--- config.mk ---
export PLATFORM = ihp-sg13g2
export DESIGN_NAME = alu_mc
export DESIGN_NICKNAME = d
export VERILOG_FILES = /design/src/rtl/alu_mc.sv
export SDC_FILE = /design/constraint.sdc
export NUM_CORES = 1
export LEC_CHECK = 0
export ABC_AREA = 1
export BUFFER_PORTS_ARGS = -buffer_cell sg13g2_buf_2
export CAP_MARGIN = 5
export CORE_AREA = 24 24 305 308
export CTS_CLUSTER_SIZE = 8
export DETAILED_ROUTE_END_ITERATION = 16
export DIE_AREA = 0 0 329 332
export GPL_TIMING_DRIVEN = 0
export PLACE_DENSITY = 0.55
export SYNTH_ARGS = -nofsm -noshare
export SYNTH_HDL_FRONTEND = slang
export SYNTH_SLANG_ARGS = --single-unit
--- constraint.sdc ---
create_clock -name clk -period 4.4 [get_ports clk]
set_input_delay 0.22 -clock clk [delete_from_list [all_inputs] [get_ports clk]]
set_output_delay 0.22 -clock clk [all_outputs]
set_load 0.03 [all_outputs]
--- src/rtl/alu_mc.sv ---
// alu_mc: parametrised multi-cycle ALU for the execute stage.
// Single-cycle ops finish one clock after acceptance; MUL runs an iterative
// shift-add over WIDTH clocks. Result and status flags are registered and
// handed to the consumer through a valid/ready handshake.
module alu_mc #(
  parameter int WIDTH = 32,
  parameter int SHW   = 5
) (
  input  logic             clk,
  input  logic             rst_n,
  input  logic             in_valid,
  output logic             in_ready,
  input  logic [WIDTH-1:0] a,
  input  logic [WIDTH-1:0] b,
  input  logic [2:0]       gin,
  input  logic             stswrite,
  output logic             out_valid,
  input  logic             out_ready,
  output logic [WIDTH-1:0] sum,
  output logic [2:0]       status
);

  localparam logic [2:0] OP_AND = 3'b000;
  localparam logic [2:0] OP_OR  = 3'b001;
  localparam logic [2:0] OP_ADD = 3'b010;
  localparam logic [2:0] OP_SRL = 3'b011;
  localparam logic [2:0] OP_MUL = 3'b100;
  localparam logic [2:0] OP_SLL = 3'b101;
  localparam logic [2:0] OP_SUB = 3'b110;
  localparam logic [2:0] OP_SLT = 3'b111;

  // The counter runs one past the last step so the final load gets its own clock.
  localparam logic [SHW:0] CntDone = (SHW+1)'(WIDTH);
  localparam logic [SHW:0] CntOne  = (SHW+1)'(1);

  typedef enum logic [1:0] {
    IDLE,
    MUL,
    DONE
  } state_t;

  state_t           r_state;
  logic [WIDTH-1:0] r_sum;
  logic [2:0]       r_status;
  logic [WIDTH-1:0] r_mcand;
  logic [WIDTH-1:0] r_mplier;
  logic [WIDTH-1:0] r_acc;
  logic [SHW:0]     r_cnt;
  logic             r_stsw;

  logic [WIDTH-1:0] w_add;
  logic [WIDTH-1:0] w_diff;
  logic             w_addOvf;
  logic             w_subOvf;
  logic [WIDTH-1:0] w_res;
  logic             w_ovf;
  logic             w_accept;

  assign in_ready  = (r_state == IDLE) | ((r_state == DONE) & out_ready);
  assign out_valid = (r_state == DONE);
  assign sum       = r_sum;
  assign status    = r_status;
  assign w_accept  = in_valid & in_ready;

  assign w_add    = a + b;
  assign w_diff   = a - b;
  assign w_addOvf = (a[WIDTH-1] == b[WIDTH-1]) & (w_add[WIDTH-1] != a[WIDTH-1]);
  assign w_subOvf = (a[WIDTH-1] != b[WIDTH-1]) & (w_diff[WIDTH-1] != a[WIDTH-1]);

  // Single-cycle result and overflow flag for every op except MUL.
  always_comb begin
    w_res = '0;
    w_ovf = 1'b0;
    case (gin)
      OP_ADD: begin
        w_res = w_add;
        w_ovf = w_addOvf;
      end
      OP_SUB: begin
        w_res = w_diff;
        w_ovf = w_subOvf;
      end
      OP_SLT: begin
        w_res = {{(WIDTH-1){1'b0}}, w_diff[WIDTH-1] ^ w_subOvf};
        w_ovf = w_subOvf;
      end
      OP_AND: w_res = a & b;
      OP_OR:  w_res = a | b;
      OP_SLL: w_res = a << b[SHW-1:0];
      OP_SRL: w_res = a >> b[SHW-1:0];
      default: begin
        w_res = '0;
        w_ovf = 1'b0;
      end
    endcase
  end

  // Control FSM plus result/status registers and the shift-add multiplier.
  always_ff @(posedge clk) begin
    if (!rst_n) begin
      r_state  <= IDLE;
      r_sum    <= '0;
      r_status <= 3'b000;
      r_mcand  <= '0;
      r_mplier <= '0;
      r_acc    <= '0;
      r_cnt    <= '0;
      r_stsw   <= 1'b0;
    end else begin
      case (r_state)
        IDLE, DONE: begin
          if (w_accept) begin
            if (gin == OP_MUL) begin
              r_mcand  <= a;
              r_mplier <= b;
              r_acc    <= '0;
              r_cnt    <= '0;
              r_stsw   <= stswrite;
              r_state  <= MUL;
            end else begin
              r_sum <= w_res;
              if (stswrite) begin
                r_status <= {~|w_res, w_res[WIDTH-1], w_ovf};
              end
              r_state <= DONE;
            end
          end else if ((r_state == DONE) && out_ready) begin
            r_state <= IDLE;
          end
        end
        MUL: begin
          if (r_cnt == CntDone) begin
            r_sum <= r_acc;
            if (r_stsw) begin
              r_status <= {~|r_acc, r_acc[WIDTH-1], 1'b0};
            end
            r_state <= DONE;
          end else begin
            if (r_mplier[0]) begin
              r_acc <= r_acc + r_mcand;
            end
            r_mcand  <= r_mcand << 1;
            r_mplier <= r_mplier >> 1;
            r_cnt    <= r_cnt + CntOne;
          end
        end
        default: r_state <= IDLE;
      endcase
    end
  end

endmodule

# Yosys cells after proc, flatten, opt, wreduce, memory -nomap -nowiden
# Cells that the tools add are included.
# Widths: inputs -> output; s select.
dict set report word_totals {
  register_bits 140
  inputBits 72
  output_inout_bits 37
  word_cells 95
}
dict set report op_classes {
  add_sub_neg 4
  n_eq_ne 23
  shifts 2
  n_mux 34
  n_bitwise 8
  n_reduce_logical 16
}
# operator n
set op_table {}
lappend op_table {{$mux 32} 13}
lappend op_table {{$pmux 32 s2} 4}
lappend op_table {{$pmux 32 s7} 1}
lappend op_table {{$add 32x32->32} 2}
lappend op_table {{$reduce_or 32->1} 2}
lappend op_table {{$and 32x32->32} 1}
lappend op_table {{$or 32x32->32} 1}
lappend op_table {{$shl 32x5->32} 1}
lappend op_table {{$shr 32x5->32} 1}
lappend op_table {{$sub 32x32->32} 1}
lappend op_table {{$mux 6} 3}
lappend op_table {{$ne 2x2->1 const B} 8}
lappend op_table {{$mux 3} 5}
lappend op_table {{$eq 3x3->1 const B} 4}
lappend op_table {{$pmux 6 s2} 1}
lappend op_table {{$mux 2} 4}
lappend op_table {{$reduce_and 4->1} 2}
lappend op_table {{$add 6x1->6 const B} 1}
lappend op_table {{$eq 3x2->1 const B} 2}
lappend op_table {{$eq 6x6->1 const B} 1}
lappend op_table {{$pmux 3 s2} 1}
lappend op_table {{$reduce_and 6->1} 1}
lappend op_table {{$reduce_and 5->1} 1}
lappend op_table {{$and 1x1->1} 4}
lappend op_table {{other kinds (18)} 22}

# Depth between registers and ports, before layout
# Gate-level depths: netlist (run 1).
dict set report logic_depth {
  ltp_word 11
  mapped_depth 36
  depth_no_buf 35
}

# Least setup slack after synthesis (run 1)
# Ideal clock, no wire load.
dict set report synth_timing {
  path_type {input -> register}
  from {input port b[0]}
  to {register r_status[2] (netlist: status[2])}
  setup_time_ns 0.122
  arrival_time_ns 2.273
  t_required_ns 4.278
  path_slack_ns 2.005
  path_stages 30
  path_buffers 3
  path_cell_list {buf_16 buf_4 buf_4 o21ai_1 nor2_1 a21oi_1 nand2b_1 o21ai_1 nor2_1 o21ai_1 nand2b_1 nor4_1 nand2_1 nor2_1 nand3_1 nor2_1 nand3_1 nor2_1 nand2_1 nor3_1 nand2_1 nor2_1 nand2_1 nor2_1 nand3_1 nor2b_1 nand3_1 nor2_1 nand2_2 a21oi_2}
}
dict set report synth_between {
  elab_chain_cells 11
  word_cells_on_any_way 16
  classes_between {add/sub (2); eq/ne (1); shift (2); mux (5); bitwise (4); reduce/logical (2)}
}
# element line
set synth_lines {}
lappend synth_lines {{start, declared} 14} ;# input logic [WIDTH-1:0] b,
lappend synth_lines {{$sub 32x32->32} 66} ;# assign w_diff = a - b;
lappend synth_lines {{$ne 1x1->1} 68} ;# assign w_subOvf = (a[WIDTH-1] != b[WIDTH-1]) & (w_diff[WIDTH-1] != a[WIDTH-1]);
lappend synth_lines {{$and 1x1->1} 68}
lappend synth_lines {{$xor 1x1->1} 84} ;# w_res = {{(WIDTH-1){1'b0}}, w_diff[WIDTH-1] ^ w_subOvf};
lappend synth_lines {{$pmux 32 s7 *} 74} ;# case (gin)
lappend synth_lines {{$reduce_or 32->1 *} 123} ;# r_status <= {~|w_res, w_res[WIDTH-1], w_ovf};
lappend synth_lines {{$logic_not 1->1 *} 123}
lappend synth_lines {{$mux 3 *} 122} ;# if (stswrite) begin
lappend synth_lines {{$mux 3 *} 113} ;# if (gin == OP_MUL) begin
lappend synth_lines {{$mux 3 *} 112} ;# if (w_accept) begin
lappend synth_lines {{$pmux 3 s2 *} 110} ;# case (r_state)
lappend synth_lines {{end signal, assigned} 123}
lappend synth_lines {{end signal, assigned} 135} ;# r_status <= {~|r_acc, r_acc[WIDTH-1], 1'b0};
lappend synth_lines {{end, declared} 44} ;# logic [2:0] r_status;
# Mark *: on every way between the ends. The rest lies on a longest branch, timed or not. The select of a mux whose other input is x is not followed.
# A chain may end at the register's enable or synchronous reset.

# Worst setup path in the final report (run 1)
dict set report layout_timing {
  from {input port b[3]}
  to {register r_status[2] (netlist: status[2])}
}
# Same word-level chain as after synthesis.

==> results by group, run 1 <==
Synth
  – Post-Synthesis Cells: 2,563
  – Portion of the post-synthesis area used by sequential elements: 25.0%
  – Mean Syn Cell Area: 10.7 sq um
  – Most used standard cell by instance count after synthesis: sg13g2_nand2_1
  – Cell types with the highest counts after synthesis: sg13g2_nand2_1, sg13g2_a21oi_1, sg13g2_nor2_1
  – Fraction of synthesized cell area taken by the top area cell type: 25.0%
  – Count of synthesis-stage warnings from yosys: 1
  – FF+latch count, synth: 140
  – Synth area leaders: sg13g2_dfrbpq_1, sg13g2_a21oi_1, sg13g2_nand2_1
  – Largest area contributor in the netlist: sg13g2_dfrbpq_1
  – Primary flip-flop cell chosen by synthesis mapping: sg13g2_dfrbpq_1
  – Number of distinct library cells after synthesis: 35
  – Post-synth design cell area: 27,400 sq um

Setup path
  – End point of the critical path: status[2]$_SDFFE_PN0P_
  – Startpoint of the most critical register-to-register path: r_state[0]$_SDFFE_PN0P_
  – Critical path class: input pin to flip-flop
  – Beginning of the critical path: b[3]
  – Flop-to-flop setup slack: 1.45 ns
  – Number of cell instances on the worst register-to-register path: 27
  – Crit end category: flip-flop
  – RR Endpoint: status[2]$_SDFFE_PN0P_
  – CP startpoint kind: input pin
  – Worst path required time: 4.57 ns
  – Top fanout value on the critical path: 8
  – Data arrival time of the critical path: 3.94 ns

Power and ir drop
  – Internal power component: about 3.7 mW
  – Total power consumption of the routed design: between 4 and 5 mW
  – Leakage power summed over all cells: 2980 nW
  – Portion of total power attributed to combinational logic: 17.3%
  – Max rail drop VDD: 4.16 mV
  – Power per cell area: 151 nW/um^2
  – Net switching power figure: between 1 and 1.5 mW
  – Share of total power in the clock network: 45.4%
  – Switching part of the total power: ~25%
  – Part of the total power dissipated in sequential elements: between 30 and 40%

Route
  – Per-cell routed wire length: 32.5 um
  – Detailed Route WL: just under 100 mm
  – Vias per cell: 6.30
  – Post-detailed-route count of antenna-violating nets: 0
  – Detailed-route DRC error count: 0
  – First DRT Iteration DRCs: 1,610
  – Iteration count of the initial detailed-routing pass: 5
  – Via count: 18,600

STA
  – Hold slack: 0.155 ns
  – Skew final: between 0.008 and 0.009 ns
  – Fin crit share: a little under nine tenths
  – Max_slew headroom: a little over four fifths
  – Max-slew violations: 0
  – Unrepaired setup endpoints after global routing: no
  – Max-fanout violation count: 1
  – Setup total negative slack: 0 ns
  – Actual slew at the worst max-slew pin: 0.398 ns
  – Time the worst path needs with I/O delays and setup: 3.77 ns
  – Final setup violation count: 0
  – Maximum clock frequency: 265 MHz
  – Fin. Hold Viols: 0
  – Worst-case setup margin in the final layout: approximately 0.63 ns

Status
  – Outcome: finished, violations left
  – Violations in the final reports: fanout limit

Global route
  – Overall overflow remaining after global route: 0
  – Maximum number of pins on one net before global-route repair: 17
  – Number of global-route vias before repair: between 15,000 and 20,000
  – Number of antenna violations at the first check in global routing: 0
  – Wire length of the first global-routing pass: between 100 and 150 mm
  – GR Util All Layers: 11.3%

Clock network
  – Quantity of gates resized following cts: 0
  – TritonCTS clock tree: done
  – Total CTS buffers: 49
  – Clock insertion delay at the later pin of the skew report: 0.30 ns
  – Post-CTS Hold Fix Bufs: 0
  – Clock-pin slew of the registers on the worst-case setup and hold paths: 0.02 ns
  – CTS Root Buffer Type: sg13g2_buf_16
  – Count of clock tree sinks: 140
  – Number of buffers inserted by post-CTS setup repair: 0
  – CTS max path bufs: 3
  – Number of levels the H-tree was split into: 5

Placement
  – Cell count after placement: 2,896
  – Post-place setup slack: 0.544 ns
  – Placed inst area: 29,900 sq um
  – Detailed Place HPWL: 82.7 mm
  – # port buffers: 65
  – Final weighted congestion of routability-driven global placement: 0.575

Die
  – Die Area: 109,000 sq um
  – Number of tapcells: 0
  – Die Span Y: 332 um
  – Cell row count: 74
  – Starting density of the core: a little over a third
  – Number of top-level pins: 109
  – Std-Cell Core Area: 78,500 sq um
  – Overall die width: between 300 and 400 um

Cells and area
  – Fraction of layout cells with a size suffix above 1: 9.54%
  – Area overhead of the layout relative to synthesis: 17.6%
  – Final design area excluding fillers: between 30,000 and 40,000 sq um
  – Ant diodes: 0
  – Utilization after layout: 41.0%
  – Nets: 3,019
  – Filler-free cell count of the finished design: 2,957

Worst hold path
  – Worst min-delay path category: input pin to flip-flop

Job
  – Number of violations of the max-capacitance limit: 0
-- sequential cells by signal (all words and copies together) (netlist names) --
signal and flops:
r_stsw 1, r_cnt 6, r_state 2, sum 32, r_mplier 32, r_acc 32
r_mcand 32, status 3
-- layout by cell type, fill, tap and decap left out, drive strengths merged, types with 27 or more instances in the layout --
master / n
nand2: 536
buf: 441
a21oi: 417
nor2: 295
inv: 282
o21ai: 241
nand3: 153
dfrbpq: 140
tiehi: 140
nand2b: 54
nor2b: 50
nor3: 35
a21o: 27
-- critical path, cell delays in order --
cell and delay (ns):
sg13g2_buf_4 0.09, sg13g2_inv_1 0.14, sg13g2_buf_2 0.14, sg13g2_buf_1 0.20, sg13g2_buf_2 0.15, sg13g2_buf_1 0.20
sg13g2_buf_2 0.16, sg13g2_buf_1 0.20, sg13g2_buf_2 0.14, sg13g2_buf_1 0.18, sg13g2_buf_2 0.14, sg13g2_buf_2 0.09
sg13g2_buf_1 0.16, sg13g2_buf_1 0.14, sg13g2_buf_1 0.27, sg13g2_nand3_1 0.16, sg13g2_nand3_1 0.09, sg13g2_nand4_1 0.26
sg13g2_nor3_1 0.30, sg13g2_nand3_1 0.15, sg13g2_nor2_2 0.10, sg13g2_nand2_2 0.08, sg13g2_nor2_2 0.06, sg13g2_nand2_2 0.07
sg13g2_a21oi_2 0.06
-- worst min-delay path by stage --
stage          depth (start not counted)                   endpoint                   from  slack, ns
6_report                               3        r_stsw$_SDFFE_PN0P_               stswrite       0.15
5_1_grt                                3        r_stsw$_SDFFE_PN0P_               stswrite       0.13
4_1_cts                                3  r_mplier[31]$_SDFFE_PN0P_                  b[31]       0.11
3_5_place_dp                           2       sum[24]$_SDFFE_PN0P_   sum[24]$_SDFFE_PN0P_       0.30
3_3_place_gp                           2        sum[2]$_SDFFE_PN0P_    sum[2]$_SDFFE_PN0P_       0.29
2_1_floorplan                          2      r_cnt[2]$_SDFFE_PN0P_  r_cnt[2]$_SDFFE_PN0P_       0.28
-- routing by layer --
layer   wire, um  GRT usage, %
Metal2     41500          23.9
Metal3     47400          20.3
Metal4      5050         0.304
Metal5      2120         0.834
-- final cells by class --
cell class              count  area [sq um]
fillers                  5369         46300
multi-input cells        1954         17300
flip-flops and latches    140          6860
clock buffers              49          2220
plain buffers             198          1760
repair buffers            194          1530
inverters                 270          1490
tie cells                 140          1020
clock inverters            12          65.3
-- power by group through the flow --
stage          logic (mW)  clock network (mW)  registers [mW]
2_1_floorplan       0.510                   0            1.84
3_3_place_gp        0.778                   0            1.83
3_5_place_dp        0.816                   0            1.83
4_1_cts             0.819                2.22            1.82
5_1_grt             0.914                2.28            1.82
6_report            0.842                2.21            1.82
-- cells by family (layout without fill, tap and decap cells) --
| logic type | count (synthesis) | in the layout | share of synthesized area, % |
|---|---|---|---|
| AND/OR/NAND/NOR | 1193 | 1193 | 35.9 |
| XOR/XNOR | 22 | 22 | 1.17 |
| other | 1 | 140 | 0.0265 |
| buffers and inverters | 468 | 723 | 11.9 |
| multiplexers | 18 | 18 | 1.19 |
| AO/OA/AOI/OAI | 721 | 721 | 24.8 |
| flip-flops | 140 | 140 | 25.0 |
Power figures use the tool's default switching activity.
==> run 2: changes to the inputs <==
ABC_AREA = not set   (was 1)
CORE_AREA = 24 24 333 336   (was 24 24 305 308)
DIE_AREA = 0 0 357 360   (was 0 0 329 332)
==> results by group, run 2 <==
Die
  – Cell row count: 81
  – Starting density of the core: 35.0%
  – Number of top-level pins: approximately 110
  – Number of tapcells: 0
  – Die Span Y: 360 um
  – Overall die width: 357 um
  – Std-Cell Core Area: 94,500 sq um
  – Die Area: 129,000 sq um

Worst hold path
  – HP Start: b[14]
  – Worst Hold End: r_mplier[14]$_SDFFE_PN0P_
  – Cells on Worst Hold Path: 5
  – Worst min-delay path category: input pin to flip-flop

Clock network
  – Quantity of gates resized following cts: 0
  – Count of clock tree sinks: 140
  – Clock-pin slew of the registers on the worst-case setup and hold paths: 0.02 ns
  – Clock insertion delay at the later pin of the skew report: 0.31 ns
  – CTS Root Buffer Type: sg13g2_buf_16
  – Number of buffers inserted by post-CTS setup repair: 0
  – Number of levels the H-tree was split into: 5
  – Total CTS buffers: 49
  – TritonCTS clock tree: done
  – Post-CTS Hold Fix Bufs: 0
  – CTS max path bufs: 3

Route
  – Routed wl Metal4: 10.9 mm
  – Via count: about 23,000
  – Detailed-route DRC error count: 0
  – Per-cell routed wire length: 39.3 um
  – Vias per cell: 7.04
  – Metal2 Wirelength: 50.6 mm
  – Post-detailed-route count of antenna-violating nets: 0
  – Detailed Route WL: 127 mm
  – Iteration count of the initial detailed-routing pass: 5
  – Routed length on Metal3: around 62 mm
  – Uppermost signal routing layer after detailed routing: Metal5
  – First DRT Iteration DRCs: 2,039

Setup path
  – Dominant cell type by count on the critical path: sg13g2_nand4_1
  – Number of cell instances on the worst register-to-register path: 15
  – RR Endpoint: status[2]$_SDFFE_PN0P_
  – Startpoint of the most critical register-to-register path: r_cnt[2]$_SDFFE_PN0P_
  – Largest stage delay on the critical path: approximately 0.33 ns
  – Cells traversed along the worst timing path: buf_8 > buf_1 > buf_2 > buf_1 > buf_2 > buf_1 > mux4_1 > mux2_1 > a221oi_1 > nor2b_1 > nand4_1 > nor3_1 > nand4_1 > nor4_1 > nand4_1 > nor4_2 > nand4_1 > o21ai_1
  – CP startpoint kind: input pin
  – Crit end category: flip-flop
  – Critical path class: input pin to flip-flop
  – Top fanout value on the critical path: 8
  – Data arrival time of the critical path: between 3 and 4 ns
  – Flop-to-flop setup slack: 1.54 ns
  – Cell family contributing the most delay on the critical path: simple AND/OR/NAND/NOR gates
  – Total buffers and inverters traversed by the critical path: 6
  – Worst path required time: between 4 and 5 ns
  – Critical-path cell with the highest stage delay: sg13g2_nand4_1

Power and ir drop
  – Power per cell area: about 140 nW/um^2
  – Leakage power summed over all cells: between 3000 and 4000 nW
  – Max rail drop VDD: 9.09 mV

Cells and area
  – Commonest cells after routing, fill and taps aside: sg13g2_buf_1, sg13g2_nand2_1, sg13g2_nor2_1, sg13g2_a21oi_1, sg13g2_o21ai_1
  – Fraction of layout cells with a size suffix above 1: 6.08%
  – Ant diodes: 0
  – Fillcell total: 6,253
  – Area overhead of the layout relative to synthesis: 16.1%
  – Nets: around 3,300
  – Leading cell type in the layout, fill and taps excluded: sg13g2_buf_1
  – Final design area excluding fillers: 38,400 sq um

Synth
  – Portion of the post-synthesis area used by sequential elements: between 20% and 30%
  – Post-Synthesis Cells: 2,758
  – Cell types with the highest counts after synthesis: sg13g2_nand2_1, sg13g2_buf_1, sg13g2_nor2_1
  – Mean Syn Cell Area: 12.0 sq um
  – Post-synth design cell area: 33,100 sq um
  – Largest area contributor in the netlist: sg13g2_dfrbpq_1
  – Synth area leaders: sg13g2_dfrbpq_1, sg13g2_nand2_1, sg13g2_a21oi_1
  – Primary flip-flop cell chosen by synthesis mapping: sg13g2_dfrbpq_1
  – Most used standard cell by instance count after synthesis: sg13g2_nand2_1
  – Fraction of synthesized cell area taken by the top area cell type: about a fifth
  – FF+latch count, synth: 140
  – Count of synthesis-stage warnings from yosys: 1
  – Number of distinct library cells after synthesis: 38

STA
  – Unrepaired setup endpoints after global routing: no
  – Skew final: 0.0128 ns
  – Final setup violation count: 0
  – Fin crit share: approximately 85%
  – Max_slew headroom: approximately 80%
  – Max-slew violations: 0
  – Fin. Hold Viols: 0
  – Worst-case setup margin in the final layout: between 0.6 and 0.7 ns
  – Max-fanout violation count: 1
  – Actual slew at the worst max-slew pin: 0.463 ns
  – Maximum clock frequency: between 200 and 300 MHz
  – Time the worst path needs with I/O delays and setup: about 3.7 ns
  – Setup total negative slack: 0 ns

Global route
  – Maximum number of pins on one net before global-route repair: 17
  – GR Util All Layers: 12.4%
  – Overall overflow remaining after global route: 0
  – Number of antenna violations at the first check in global routing: 0
  – Wire length of the first global-routing pass: 178 mm
  – Number of global-route vias before repair: 21,500

Placement
  – Post-place setup slack: between 0.3 and 0.4 ns
  – Detailed Place HPWL: 107 mm
  – # port buffers: 52
  – Placed inst area: 36,100 sq um
  – Final weighted congestion of routability-driven global placement: 0.583

Status
  – Outcome: finished, violations left
  – Violations in the final reports: fanout limit

Job
  – Number of violations of the max-capacitance limit: 0
==> run 2: tightest hold or removal path: stages <==
cell and delay [ns]:
sg13g2_buf_4 0.08, sg13g2_nand2_1 0.04, sg13g2_a21oi_1 0.06, sg13g2_a21oi_1 0.04
sg13g2_nor2_1 0.03
==> run 2: per-layer routing <==
layer	global-route usage, %	vias to the layer above
Metal5	0.732	-
Metal4	1.21	125
Metal3	22.4	1403
Metal2	25.7	10600
Metal1	-	10500
==> run 2: worst max path at each step <==
stage | start | end | slack, ns | depth (start not counted)
2_1_floorplan | b[0] | status[2]$_SDFFE_PN0P_ | 1.85 | 15
3_3_place_gp | b[0] | status[2]$_SDFFE_PN0P_ | 0.80 | 16
3_5_place_dp | b[0] | status[2]$_SDFFE_PN0P_ | 0.33 | 17
4_1_cts | b[0] | status[2]$_SDFFE_PN0P_ | 0.71 | 17
5_1_grt | b[1] | status[2]$_SDFFE_PN0P_ | 0.57 | 19
6_report | b[1] | status[2]$_SDFFE_PN0P_ | 0.65 | 18
==> run 2: cells by family after synthesis <==
group                  Yosys count  share of synthesized area, %
multiplexers                   143                          11.8
AO/OA/AOI/OAI                  700                          21.2
flip-flops                     140                          20.7
other                            1                        0.0219
buffers and inverters          480                          11.3
AND/OR/NAND/NOR               1207                          31.2
XOR/XNOR                        87                          3.82
==> run 2: final cells by class <==
type / instances / area (sq um) / area share [%]
tie cells: 140 / 1020 / 2.65
inverters: 75 / 410 / 1.07
plain buffers: 405 / 3320 / 8.65
clock inverters: 12 / 65.3 / 0.170
flip-flops and latches: 140 / 6860 / 17.9
repair buffers: 266 / 2020 / 5.27
clock buffers: 49 / 2220 / 5.79
multi-input cells: 2137 / 22500 / 58.6
==> run 2: power breakdown <==
part	switching [mW]	internal [mW]	total (mW)
Combinational	0.786	0.420	1.21
Sequential	0.0141	1.79	1.80
Clock	0.587	1.62	2.21
==> run 2: per-stage QoR <==
stage | hold slack [ns] | cells | power [mW] | util (%)
4_1_cts | 0.0957 | 3224 | 5.19 | 40.7
6_report | 0.196 | 3224 | 5.22 | 40.7
2_1_floorplan | 0.273 | 2897 | 2.55 | -
3_3_place_gp | 0.283 | 2949 | 2.90 | 36.6
3_5_place_dp | 0.286 | 3163 | 2.97 | 38.2
5_1_grt | 0.119 | 3224 | 5.37 | 40.7
==> run 3: changes to the inputs <==
PLACE_DENSITY = 0.57   (was 0.55)
clock period = 3.3 ns   (was 4.4 ns; I/O delays follow)
==> results by group, run 3 (synthesis results as in run 2) <==
Clock network
  – Post-CTS Hold Fix Bufs: 0
  – TritonCTS clock tree: done
  – Clock insertion delay at the later pin of the skew report: 0.31 ns
  – Count of clock tree sinks: 140
  – Number of levels the H-tree was split into: 5
  – Total CTS buffers: 49
  – CTS max path bufs: 3
  – Clock-pin slew of the registers on the worst-case setup and hold paths: 0.02 ns
  – CTS Root Buffer Type: sg13g2_buf_16

STA
  – Max_slew headroom: roughly 80%
  – Max-slew violations: 0
  – Time the worst path needs with I/O delays and setup: 3.29 ns
  – Final setup violation count: 0
  – Worst-case setup margin in the final layout: roughly 0.0093 ns
  – Maximum clock frequency: 304 MHz
  – Fin crit share: 99.7%
  – Fin. Hold Viols: 0
  – Max-fanout violation count: 1
  – Actual slew at the worst max-slew pin: 0.505 ns
  – Unrepaired setup endpoints after global routing: no
  – Skew final: 0.0248 ns

Setup path
  – Beginning of the critical path: b[0]
  – Crit end category: flip-flop
  – Startpoint of the most critical register-to-register path: r_cnt[2]$_SDFFE_PN0P_
  – Top fanout value on the critical path: 8
  – Critical path class: input pin to flip-flop
  – Data arrival time of the critical path: 3.44 ns
  – Largest stage delay on the critical path: 0.38 ns
  – Worst path required time: roughly 3.5 ns
  – Dominant cell type by count on the critical path: sg13g2_nand4_1
  – Critical-path cell with the highest stage delay: sg13g2_a221oi_1
  – CP startpoint kind: input pin
  – Cells traversed along the worst timing path: buf_4 > buf_2 > buf_2 > buf_4 > buf_2 > mux4_1 > nand2_1 > o21ai_1 > a221oi_1 > nand4_1 > buf_4 > nor4_1 > nand4_1 > nor4_2 > nand4_1 > nor4_2 > nand4_1 > o21ai_1

Worst hold path
  – HP Start: a[0]
  – Worst min-delay path category: input pin to flip-flop

Global route
  – Overall overflow remaining after global route: 0
  – Maximum number of pins on one net before global-route repair: 17
  – Number of global-route vias before repair: about 22,000
  – Number of antenna violations at the first check in global routing: 0
  – Wire length of the first global-routing pass: 176 mm
  – GR Util All Layers: about 12%

Route
  – Detailed Route WL: 125 mm
  – Via count: 22,800
  – Routed wl Metal4: 11.9 mm
  – Detailed-route DRC error count: 0
  – Post-detailed-route count of antenna-violating nets: 0
  – Uppermost signal routing layer after detailed routing: Metal5
  – Metal2 Wirelength: 49.7 mm
  – Per-cell routed wire length: 38.6 um
  – Routed length on Metal3: 60.7 mm
  – Vias per cell: 7.05
  – Iteration count of the initial detailed-routing pass: 5
  – First DRT Iteration DRCs: 1,905

Die
  – Number of tapcells: 0
  – Std-Cell Core Area: between 90,000 and 100,000 sq um
  – Cell row count: 81
  – Number of top-level pins: 109
  – Starting density of the core: 35.0%
  – Die Span Y: 360 um
  – Overall die width: 357 um
  – Die Area: 129,000 sq um

Power and ir drop
  – Total power consumption of the routed design: roughly 7 mW
  – Power per cell area: 181 nW/um^2
  – Leakage power summed over all cells: 3630 nW
  – Max rail drop VDD: 7.49 mV

Placement
  – Detailed Place HPWL: 106 mm
  – Final weighted congestion of routability-driven global placement: 0.582
  – Placed inst area: roughly 36,000 sq um
  – Post-place setup slack: -0.718 ns
  – # port buffers: 52

Cells and area
  – Fillcell total: roughly 6,300
  – Ant diodes: 0
  – Fraction of layout cells with a size suffix above 1: 6.68%
  – Utilization after layout: 40.8%
  – Nets: 3,295
  – Commonest cells after routing, fill and taps aside: sg13g2_buf_1, sg13g2_nand2_1, sg13g2_nor2_1, sg13g2_a21oi_1, sg13g2_o21ai_1
  – Area overhead of the layout relative to synthesis: 16.5%
  – Final design area excluding fillers: between 30,000 and 40,000 sq um
  – Leading cell type in the layout, fill and taps excluded: sg13g2_buf_1

Status
  – Outcome: finished, violations left
  – Violations in the final reports: fanout limit

Job
  – Number of violations of the max-capacitance limit: 0
[run 3: cell types whose count changed in the layout (fill, tap and decap cells not counted)]
cell	delta
sg13g2_buf_1	-9
sg13g2_buf_2	+13
sg13g2_buf_4	+5
sg13g2_nor4_1	-2
sg13g2_nor4_2	+2
[run 3: worst paths after layout]
kind	end	slack [ns]	cells after the start
worst max-delay path	status[2]$_SDFFE_PN0P_	0.009	18
worst min-delay path	r_mcand[0]$_SDFFE_PN0P_	0.14	4
worst max register to register	status[2]$_SDFFE_PN0P_	0.51	15
worst min register to register	sum[25]$_SDFFE_PN0P_	0.29	2
[run 3: layout make-up]
class                           instances  area, sq um  area share [%]
Buffer                                405         3320            8.62
Clock buffer                           49         2220            5.76
Clock inverter                         12         65.3           0.169
Inverter                               75          410            1.06
Multi-Input combinational cell       2137        22500            58.4
Sequential cell                       140         6860            17.8
Tie cell                              140         1020            2.63
Timing Repair Buffer                  275         2150            5.58
[run 3: metal layers]
layer	GRT usage, %	vias to the layer above
Metal2	25.4	10600
Metal1	-	10600
Metal3	21.9	1453
Metal4	1.53	127
Metal5	0.592	-
[run 3: repair_timing]
| item | 4_1_cts | 5_1_grt |
|---|---|---|
| resized for setup | 6 | 8 |
| pin swaps | 4 | 5 |
| setup buffers | 6 | 3 |
| endpoints found under the hold margin | 0 | 0 |
| endpoints found under the setup margin | 1 | 2 |
[run 3: metrics by stage]
step / std cells / setup TNS, ns / hold slack, ns
5_1_grt: 3233 / 0 / 0.0562
3_3_place_gp: 2949 / -0.177 / 0.284
2_1_floorplan: 2897 / 0 / 0.273
3_5_place_dp: 3163 / -1.15 / 0.288
4_1_cts: 3230 / 0 / 0.105
6_report: 3233 / 0 / 0.136
[run 3: worst max-delay path, delay by kind of cell]
family / cells / cell delay [ns]
AND/OR/NAND/NOR: 8 / 1.37
multiplexers: 1 / 0.35
buffers and inverters: 6 / 0.95
AO/OA/AOI/OAI: 3 / 0.61
[run 3: report_power, final]
| part | switching (mW) | internal, mW |
|---|---|---|
| Sequential | 0.0177 | 2.38 |
| Combinational | 1.04 | 0.570 |
| Clock | 0.808 | 2.16 |
